[config.mk]
export PLATFORM = ihp-sg13g2
export DESIGN_NAME = sipo_framer
export DESIGN_NICKNAME = d
export VERILOG_FILES = /design/src/rtl/sipo_framer.sv
export SDC_FILE = /design/constraint.sdc
export NUM_CORES = 1
export LEC_CHECK = 0
export BUFFER_PORTS_ARGS = -buffer_cell sg13g2_buf_4
export CAP_MARGIN = 20
export CORE_MARGIN = 22
export CORE_UTILIZATION = 35
export DETAILED_ROUTE_END_ITERATION = 6
export PLACE_DENSITY_LB_ADDON = 0.1
export SYNTH_ARGS = -nofsm -noshare
export SYNTH_HDL_FRONTEND = slang
export SYNTH_SLANG_ARGS = --single-unit
export TNS_END_PERCENT = 5
[constraint.sdc]
create_clock -name clk -period 1.3 [get_ports clk]
set_input_delay 0.13 -clock clk [delete_from_list [all_inputs] [get_ports clk]]
set_output_delay 0.13 -clock clk [all_outputs]
set_load 0.1 [all_outputs]
[src/rtl/sipo_framer.sv]
// sipo_framer: serial-in/parallel-out deserialiser with bit strobe, alignment clear and valid/ready output
// Ports:
//   clk           rising-edge clock
//   rst           synchronous reset, active-low
//   serial_in     serial data bit, sampled when serial_valid is high
//   serial_valid  bit strobe, one bit consumed per strobed edge
//   align_clr     drop the partial word and restart at bit 0 (bit not consumed)
//   parallel_out  assembled word, held until accepted
//   out_valid     parallel_out holds an unaccepted word
//   out_ready     consumer accepts when out_valid && out_ready at an edge
//   bit_cnt       bits collected in the current partial word
//   overrun       one-cycle pulse when a completed word is dropped
module sipo_framer #(
    parameter int WIDTH     = 8,
    parameter bit MSB_FIRST = 1'b1,
    localparam int CNT_W    = $clog2(WIDTH)
) (
    input  logic             clk,
    input  logic             rst,
    input  logic             serial_in,
    input  logic             serial_valid,
    input  logic             align_clr,
    output logic [WIDTH-1:0] parallel_out,
    output logic             out_valid,
    input  logic             out_ready,
    output logic [CNT_W-1:0] bit_cnt,
    output logic             overrun
);
    localparam logic [0:0] EMPTY = 1'b0;
    localparam logic [0:0] FULL  = 1'b1;

    logic [WIDTH-1:0] r_sr;
    logic [WIDTH-1:0] r_po;
    logic [CNT_W-1:0] r_cnt;
    logic [0:0]       r_state;
    logic             r_ovr;
    logic [WIDTH-1:0] w_shift;
    logic             w_take;
    logic             w_done;
    logic             w_full;

    // The completed word includes the bit sampled on the completing edge.
    assign w_shift = MSB_FIRST ? {r_sr[WIDTH-2:0], serial_in} : {serial_in, r_sr[WIDTH-1:1]};
    assign w_take  = serial_valid && !align_clr;
    assign w_done  = w_take && (r_cnt == CNT_W'(WIDTH - 1));
    assign w_full  = (r_state == FULL);

    always_ff @(posedge clk) begin
        if (!rst) begin
            r_sr    <= '0;
            r_cnt   <= '0;
            r_po    <= '0;
            r_state <= EMPTY;
            r_ovr   <= 1'b0;
        end else begin
            if (align_clr) begin
                r_sr  <= '0;
                r_cnt <= '0;
            end else if (serial_valid) begin
                r_sr  <= w_shift;
                r_cnt <= w_done ? '0 : r_cnt + CNT_W'(1);
            end
            // A word finishing while the previous one is still unaccepted is lost.
            r_ovr <= w_done && w_full && !out_ready;
            if (w_done && (!w_full || out_ready)) begin
                r_po    <= w_shift;
                r_state <= FULL;
            end else if (!w_done && w_full && out_ready) begin
                r_state <= EMPTY;
            end
        end
    end

    assign parallel_out = r_po;
    assign out_valid    = w_full;
    assign bit_cnt      = r_cnt;
    assign overrun      = r_ovr;
endmodule

==> flow_summary.toml, run 1 <==
[run_status]
status = "complete, no violations"

[clocking]
cts-root-buf = "buf_2"
cts_made_buffers = 5
postCtsSetupBuffers = 0
cts_resized = 0
cts_buffer_depth = 2
cts_tree = "done"
cts.sinks = 20
htreeDepth = 2
cts_hold_buf = 0
clk_latency_ps = 200
path_clk_slew_ps = 60

[routing]
maxUsedRoutingLayer = "Metal3"
drtIter0Drc = 24
wl_metal3_microns = 1180
dr_total_vias = 638
first_pass_iters = 2
viasPerCell = 4.80
routed_wl_microns = 2550
wl_per_cell_microns = 19.2
metal4_length_microns = 0
drt-metal2-wl_microns = 1370
route.detailed.drc = 0
drtAntennaViolNets = 0

[timing]
rsz0062_at_grt = "false"
worst_pin_slew_ps = 217
hold_slack_ps = 105
setup_tns_ps = 0
hold_viol_final = 0
post-route-period-util_pct = 83.2
slew_headroom_pct = 91.4
min_period_ps = 1080
drv_slew = 0
clock_skew_ps = 5.21
drv_fanout = 0
max_freq_ghz = 0.925
setup_viol = 0

[yosys]
ys_warn_count = 1
synth_cell_types = 18
synth_area_sq_mm = 0.00166
syn_avg_cell_area_sq_um = 19.3
synth_cells = 86
synth-seq-cells = 20
ys_seq_area_share_pct = 58.9

[grt]
antenna_found_initial = 0
grt_start_max_net_pins = 9
grt_pass1_vias = 684
grt_pass1_wl_microns = 4150
grt-ovfl-total = 0
track_usage_pct = 3.14

[placed_design]
post-dp-hpwl_microns = 1960
gp_congestion = 0.461
io_buffers = 18

[pwr]
power_density_mw_per_mm2 = 525
peakVddDrop_v = 0.00318
leakage_uw = 0.166

[worst_hold_path]
hold_path_class = "input port to register"
hold_depth = 3

[cells_and_area]
postLayoutCoreUtil_pct = 45.7
final_common_cell = "tiehi"
final_cell_mix = "20 x tiehi, 18 x buf_4, 17 x and2_1, 17 x dfrbpq_1"
diodes = 0
drive_above_1_share_pct = 20.3
nets = 138
synthToLayoutAreaGrowth_pct = 28.2

[floorplanning]
die_height_microns = 113
start_util_pct = 35.6
tap_cells = 0
io_pins = 19
fp.dieW_microns = 113
die-area_sq_mm = 0.0128
core_sq_mm = 0.00467
std_cell_rows = 18

[job]
drv_cap = 0

[setup_path]
ff2ff_path_depth = 4
worstPathArrival_ps = 1160
path_cells = "nand4_1, nor3_2, buf_1, mux2_1"
crit_type = "register to register"
endpoint_kind = "register"
startpoint_type = "register"
slowest_stage = "dfrbpq_2"
worst_path_largest_cell_delay_ps = 220
worstPathRequired_ps = 1380
cp_max_fo = 8
==> cells by family after synthesis <==
logic type	synth area share, %
flip-flops	58.9
AO/OA/AOI/OAI	4.36
other	0.436
XOR/XNOR	2.62
AND/OR/NAND/NOR	22.2
multiplexers	8.72
buffers and inverters	2.73
==> through the flow <==
step | total power, uW | instances | area (sq um) | setup slack (ps)
after global routing | 1160 | 133 | 2130 | 140
after detailed placement | 896 | 125 | 2070 | 215
after CTS | 1130 | 133 | 2130 | 197
after floorplan | 879 | 105 | 1810 | 106
final | 1120 | 133 | 2130 | 219
after global placement | 895 | 125 | 2070 | 236
==> layout make-up <==
class | count | area [sq um]
Clock buffer | 8 | 67.1
Fill cell | 296 | 2540
Multi-Input combinational cell | 61 | 631
Sequential cell | 20 | 985
Tie cell | 20 | 145
Timing Repair Buffer | 24 | 305
==> Yosys cell counts, drive strengths merged <==
master,count,area [sq um]
buf,4,45.4
nor3,2,25.4
mux2,8,145
xnor2,1,14.5
tiehi,1,7.26
nand2b,9,81.6
nor2,3,21.8
xor2,2,29.0
nand4,1,10.9
a21oi,7,63.5
and2,17,154
o21ai,1,9.07
nand2,8,58.1
nand3,1,9.07
nor2b,1,9.07
dfrbpq,20,980
==> layer usage <==
metal	vias to the layer above	track usage, %
Metal1	365	-
Metal2	273	8.15
Metal4	0	0
Metal5	-	0
Metal3	0	4.86
==> critical path, delay by kind of cell, from the launching register on <==
kind | cells | cell delay (ps)
and+or+nand+nor | 2 | 310
DFF | 1 | 220
buffers and inverters | 1 | 220
muxes | 1 | 210
==> sequential cells by signal, summed over array words and instances, names as in the netlist <==
register / flops
parallel_out: 8
r_sr: 7
bit_cnt: 3
out_valid: 1
overrun: 1
==> power breakdown <==
group	internal (uW)	switching (uW)	total, uW
clock	102	138	240
combinational	18.8	29.2	48.0
sequential	830	2.21	832
total	951	169	1120
==> path summary, 6_finish.rpt <==
kind                           startpoint                           end  slack [ps]
hold reg to reg      r_sr[4]$_SDFFE_PP0P_          r_sr[5]$_SDFFE_PP0P_         320
setup / recovery  bit_cnt[0]$_SDFFE_PP0P_  parallel_out[0]$_SDFFE_PN0P_         220
setup reg to reg  bit_cnt[0]$_SDFFE_PP0P_  parallel_out[0]$_SDFFE_PN0P_         220
hold / removal                  serial_in          r_sr[0]$_SDFFE_PP0P_         110
(Power assumes the default switching activity.)
==> inputs of run 2 (changes only) <==
--- a/config.mk
+++ b/config.mk
@@ -5,6 +5,7 @@
 export SDC_FILE = /design/constraint.sdc
 export NUM_CORES = 1
 export LEC_CHECK = 0
+export ABC_AREA = 1
 export BUFFER_PORTS_ARGS = -buffer_cell sg13g2_buf_4
 export CAP_MARGIN = 20
 export CORE_MARGIN = 22
==> constraint.sdc (replaced) <==
create_clock -name clk -period 0.9 [get_ports clk]
set_input_delay 0.09 -clock clk [delete_from_list [all_inputs] [get_ports clk]]
set_output_delay 0.09 -clock clk [all_outputs]
set_load 0.1 [all_outputs]
==> run 2 against run 1 <==
  * Routed wire length rose by 12%
  * Non-clock buffer count up 6
  * Critical path depth increased by 2
  * Power is 46% higher
  * Fmax grew 36%
  * Global-route usage rose by 0.43 points
  * Combinational power is 59% higher
  * Clock power is 44% higher
  * Sequential power is 45% higher
  * Area after synthesis increased by 0.76%
  * Largest power group unchanged
  * Highest routed layer is now Metal4
==> flow_summary.toml, run 2 <==
[floorplanning]
std_cell_rows = 18
die-area_sq_mm = 0.0128
core_sq_mm = 0.00470
start_util_pct = 35.6
tap_cells = 0
die_height_microns = 113
io_pins = 19
fp.dieW_microns = 113

[pwr]
leakage_uw = 0.162
seq_power_share_pct = 74.2
clock_power_share_pct = 21.1
power_density_mw_per_mm2 = 738
p_sw_uw = 253
power_uw = 1640
switching_share_pct = 15.4
intPower_uw = 1380
peakVddDrop_v = 0.00479
p_comb_share_pct = 4.7

[setup_path]
worstPathRequired_ps = 980
worst_path_largest_cell_delay_ps = 220
ff2ff_path_depth = 6
startpoint = "bit_cnt[1]$_SDFFE_PP0P_"
regToRegSetupSlack_ps = 100
cp_max_fo = 6
path_cells = "nand2_2, nor2_2, nand2_2, buf_1, nand2b_1, nor2b_1"
regToRegStartpoint = "bit_cnt[1]$_SDFFE_PP0P_"
path_delay_family = "simple AND/OR/NAND/NOR gates"
worstPathArrival_ps = 870
r2r-end = "parallel_out[1]$_SDFFE_PN0P_"
critPathBufInv = 1
crit_type = "register to register"
slowest_stage = "dfrbpq_2"
startpoint_type = "register"
endpoint_kind = "register"
crit_top_cell = "nand2_2"
cp_num_cells = 6

[timing]
clock_skew_ps = 4.85
max_freq_ghz = 1.26
drv_fanout = 0
rsz0062_at_grt = "false"
hold_viol_final = 0
setup_viol = 0
hold_slack_ps = 75.9
worst_pin_slew_ps = 134
drv_slew = 0
min_period_ps = 796
slew_headroom_pct = 94.6
post-route-period-util_pct = 88.4

[grt]
grt_start_max_net_pins = 9
grt-ovfl-total = 0
grt_pass1_wl_microns = 4730
grt_pass1_vias = 798
track_usage_pct = 3.57
antenna_found_initial = 0

[routing]
metal4_length_microns = 27
routed_wl_microns = 2870
wl_per_cell_microns = 18.2
drtIter0Drc = 12
first_pass_iters = 4
drt-metal2-wl_microns = 1680
viasPerCell = 4.72
route.detailed.drc = 0
maxUsedRoutingLayer = "Metal4"
wl_metal3_microns = 1160
drtAntennaViolNets = 0
dr_total_vias = 741

[worst_hold_path]
hold_path_class = "input port to register"
hold_depth = 3
min_to = "out_valid$_SDFFE_PN0P_"
hold_path_startpoint = "rst"

[yosys]
synth-seq-cells = 20
ys_top_cells_by_count = "20 x dfrbpq_1, 14 x inv_1, 10 x nand2_1"
yosysTopAreaCellShare_pct = 58.4
netlist_top_cells_area = "dfrbpq_1 58%, nor2b_1 4.9%, inv_1 4.5%, a21oi_1 4.3%, nand2_1 4.3%"
synth_compound_area_share_pct = 8.12
yosysTopAreaCell = "dfrbpq_1"
synth_comb_area_leader = "simple AND/OR/NAND/NOR gates"
ys_warn_count = 1
synth_cell_types = 17
synth-simple-area-share_pct = 26.6
synth_xor_area_share_pct = 0
synthMuxAreaShare_pct = 0
syn_avg_cell_area_sq_um = 16.4
synth_area_sq_mm = 0.00168
ys_seq_area_share_pct = 58.4
synth.most_common_cell = "dfrbpq_1"
ys_dominant_reg_cell = "dfrbpq_1"
synth_cells = 102

[clocking]
cts_buffer_depth = 2
clk_latency_ps = 200
cts_hold_buf = 0
cts.sinks = 20
cts_made_buffers = 5
cts-root-buf = "buf_2"
htreeDepth = 2
cts_tree = "done"
path_clk_slew_ps = 60

[cells_and_area]
final_cell_mix = "20 x tiehi, 19 x buf_4, 16 x dfrbpq_1, 14 x inv_1, 12 x buf_1"
drive_above_1_share_pct = 24.2
final_common_cell = "tiehi"
nFillCells = 304
final_cells = 157
postLayoutCoreUtil_pct = 47.1
synthToLayoutAreaGrowth_pct = 32.3
diodes = 0
nets = 162
largest_reg_flops = 8

[placed_design]
placed_cells = 144
io_buffers = 18
gp_congestion = 0.475
post-dp-hpwl_microns = 2290

[job]
drv_cap = 0

[run_status]
status = "complete, no violations"
==> run 2: area by class of cell <==
cell class / count / area, sq um / share of cell area (%)
Clock buffer: 8 / 67.1 / 3.03
Inverter: 14 / 76.2 / 3.44
Multi-Input combinational cell: 65 / 582 / 26.3
Sequential cell: 20 / 987 / 44.5
Tie cell: 20 / 145 / 6.55
Timing Repair Buffer: 30 / 359 / 16.2
==> run 2: worst max path at each step <==
stage / to / slack (ps)
after floorplan: parallel_out[0]$_SDFFE_PN0P_ / -60
after global placement: parallel_out[3]$_SDFFE_PN0P_ / 80
after detailed placement: parallel_out[5]$_SDFFE_PN0P_ / 70
after CTS: parallel_out[5]$_SDFFE_PN0P_ / 60
after global routing: parallel_out[5]$_SDFFE_PN0P_ / 9
final: parallel_out[1]$_SDFFE_PN0P_ / 100
==> run 2: kinds of logic after synthesis <==
logic type,count (synthesis)
AO/OA/AOI/OAI,15
flip-flops,20
AND/OR/NAND/NOR,50
buffers and inverters,16
other,1
==> run 2: power groups by stage <==
stage | clock network, uW | logic [uW] | registers, uW
finish | 345 | 76.3 | 1210
CTS | 362 | 75.7 | 1210
global route | 398 | 86.9 | 1210
global placement | 0 | 75.0 | 1240
detailed placement | 0 | 75.5 | 1240
floorplan | 0 | 40.0 | 1240
==> run 2: stage by stage <==
| step | instance area, sq um | setup TNS, ps | setup WS, ps |
|---|---|---|---|
| 4_1_cts | 2180 | 0 | 55.6 |
| 5_1_grt | 2220 | 0 | 9.14 |
| 3_3_place_gp | 2110 | 0 | 82.4 |
| 2_1_floorplan | 1820 | -444 | -57.8 |
| 6_report | 2220 | 0 | 104 |
| 3_5_place_dp | 2110 | 0 | 74.5 |
==> run 2: worst reg2reg max path, stage by stage (launching register included) <==
cell and delay [ps]:
dfrbpq_2 220, nand2_2 60, nor2_2 70, nand2_2 100
buf_1 100, nand2b_1 40, nor2b_1 100
==> run 2: what timing repair did <==
item                                    in CTS  in global routing
resized for setup                            0                  2
setup buffers                                0                  5
endpoints found under the setup margin       0                  2
==> run 2: per-layer routing <==
metal,track usage [%],up-vias
Metal4,0,0
Metal5,0,-
Metal3,5.12,10
Metal2,9.81,308
Metal1,-,423
==> inputs of run 3 (changes only) <==
--- a/config.mk
+++ b/config.mk
@@ -8,9 +8,9 @@
 export ABC_AREA = 1
 export BUFFER_PORTS_ARGS = -buffer_cell sg13g2_buf_4
 export CAP_MARGIN = 20
-export CORE_MARGIN = 22
-export CORE_UTILIZATION = 35
+export CORE_AREA = 22 22 85 88
 export DETAILED_ROUTE_END_ITERATION = 6
+export DIE_AREA = 0 0 107 110
 export PLACE_DENSITY_LB_ADDON = 0.1
 export SYNTH_ARGS = -nofsm -noshare
 export SYNTH_HDL_FRONTEND = slang
==> run 3 against run 2 <==
  * Fmax increased by 1.1%
  * Clock-buffer cell count unchanged
  * Via count is 6.6% lower
  * First-iteration DRC count rose to 2.9 times the previous value
  * Clock power fell by 2%
  * Register-to-register slack barely moved
  * Final cell count decreased by 3.8%
  * Utilization is 6.9 points higher
  * Critical endpoint is now parallel_out[4]$_SDFFE_PN0P_
==> flow_summary.toml, run 3 (synthesized netlist as in run 2, its figures left out) <==
[run_status]
status = "complete, no violations"

[setup_path]
r2r-end = "parallel_out[4]$_SDFFE_PN0P_"
worst_path_largest_cell_delay_ps = 220
path_delay_family = "simple AND/OR/NAND/NOR gates"
cp_max_fo = 8
critPathBufInv = 1
path_cells = "nand2_2, nor2_2, buf_1, nand3_1, nand2_1, nor2b_1"
worstPathArrival_ps = 870
endpoint_kind = "register"
crit_type = "register to register"
regToRegSetupSlack_ps = 110
startpoint_type = "register"
regToRegStartpoint = "bit_cnt[2]$_SDFFE_PP0P_"
slowest_stage = "dfrbpq_2"
ff2ff_path_depth = 6
worstPathRequired_ps = 990

[routing]
drtIter0Drc = 35
routed_wl_microns = 2640
dr_total_vias = 692
first_pass_iters = 4
route.detailed.drc = 0
drtAntennaViolNets = 0
wl_per_cell_microns = 17.5
viasPerCell = 4.58

[cells_and_area]
nFillCells = 234
postLayoutCoreUtil_pct = 54.0
largest_reg_flops = 8
final_cell_mix = "20 x tiehi, 18 x buf_4, 16 x dfrbpq_1, 14 x inv_1, 10 x nand2_1"
synthToLayoutAreaGrowth_pct = 30.2
final_common_cell = "tiehi"
nets = 156
diodes = 0
final_cells = 151
drive_above_1_share_pct = 25.2

[worst_hold_path]
hold_path_class = "input port to register"
hold_depth = 3
min_to = "out_valid$_SDFFE_PN0P_"
hold_path_startpoint = "rst"

[placed_design]
post-dp-hpwl_microns = 2170
gp_congestion = 0.468
placed_cells = 143
io_buffers = 18

[grt]
antenna_found_initial = 0
grt-ovfl-total = 0
use_metal3_pct = 5.16
grt_pass1_wl_microns = 4280
use_metal4_pct = 0
grt_start_max_net_pins = 9
metal2_usage_pct = 9.56
grt_pass1_vias = 715
track_usage_pct = 3.56
grt.busiest_layer = "Metal2"

[timing]
hold_slack_ps = 68.9
clock_skew_ps = 5.34
setup_viol = 0
max_freq_ghz = 1.27
hold_viol_final = 0
drv_fanout = 0
worst_pin_slew_ps = 146
drv_slew = 0
slew_headroom_pct = 94.2
post-route-period-util_pct = 87.4
rsz0062_at_grt = "false"
min_period_ps = 787

[clocking]
cts-root-buf = "buf_2"
cts_hold_buf = 0
cts_tree = "done"
cts_resized = 0
cts_made_buffers = 5
clk_latency_ps = 190
htreeDepth = 2
path_clk_slew_ps = 60
postCtsSetupBuffers = 0
cts.sinks = 20
cts_buffer_depth = 2

[job]
drv_cap = 0

[floorplanning]
start_util_pct = 41.5
core_sq_mm = 0.00404
fp.dieW_microns = 107
tap_cells = 0
std_cell_rows = 17
io_pins = 19
die_height_microns = 110
die-area_sq_mm = 0.0118

[pwr]
power_density_mw_per_mm2 = 747
peakVddDrop_v = 0.00331
leakage_uw = 0.127
[run 3: cell count changes in the layout (fill, tap and decap cells not counted), sizes merged]
cell / before / now
buf: 38 / 32
[run 3: power by group]
| part | switching (uW) | internal [uW] |
|---|---|---|
| combinational | 49.6 | 27.5 |
| clock | 191 | 148 |
| sequential | 4.60 | 1210 |
| total | 245 | 1390 |
[run 3: area by class of cell]
cell class | count | area, sq um | area share (%)
inverter | 14 | 76.2 | 3.49
sequential | 20 | 987 | 45.2
multi-input combinational | 65 | 582 | 26.7
timing repair buffer | 24 | 325 | 14.9
clock buffer | 8 | 67.1 | 3.08
tie | 20 | 145 | 6.65
[run 3: worst reg2reg max path, stage delays in order (launching register included)]
cell and delay, ps:
dfrbpq_2 220, nand2_2 60, nor2_2 70, buf_1 150
nand3_1 100, nand2_1 50, nor2b_1 40
[run 3: metrics by stage]
step	instance area (sq um)	setup slack (ps)	power (uW)	TNS (ps)
after floorplan	1820	-57.8	1280	-444
after global placement	2110	113	1310	0
after detailed placement	2110	103	1310	0
after CTS	2180	92.0	1650	0
after global routing	2180	13.7	1690	0
final	2180	113	1630	0
[run 3: worst max path at each step]
stage	start	end	slack [ps]	cells past startpoint
after global placement	bit_cnt[2]$_SDFFE_PP0P_	parallel_out[2]$_SDFFE_PN0P_	110	6
after floorplan	bit_cnt[1]$_SDFFE_PP0P_	parallel_out[0]$_SDFFE_PN0P_	-60	5
after detailed placement	bit_cnt[1]$_SDFFE_PP0P_	parallel_out[2]$_SDFFE_PN0P_	100	6
after CTS	bit_cnt[1]$_SDFFE_PP0P_	parallel_out[2]$_SDFFE_PN0P_	90	6
after global routing	bit_cnt[2]$_SDFFE_PP0P_	parallel_out[2]$_SDFFE_PN0P_	10	6
final	bit_cnt[2]$_SDFFE_PP0P_	parallel_out[4]$_SDFFE_PN0P_	110	6
[run 3: metal layers]
| layer | up-vias | wire (microns) |
|---|---|---|
| Metal5 | - | 0 |
| Metal4 | 0 | 66 |
| Metal2 | 273 | 1480 |
| Metal1 | 411 | - |
| Metal3 | 8 | 1090 |
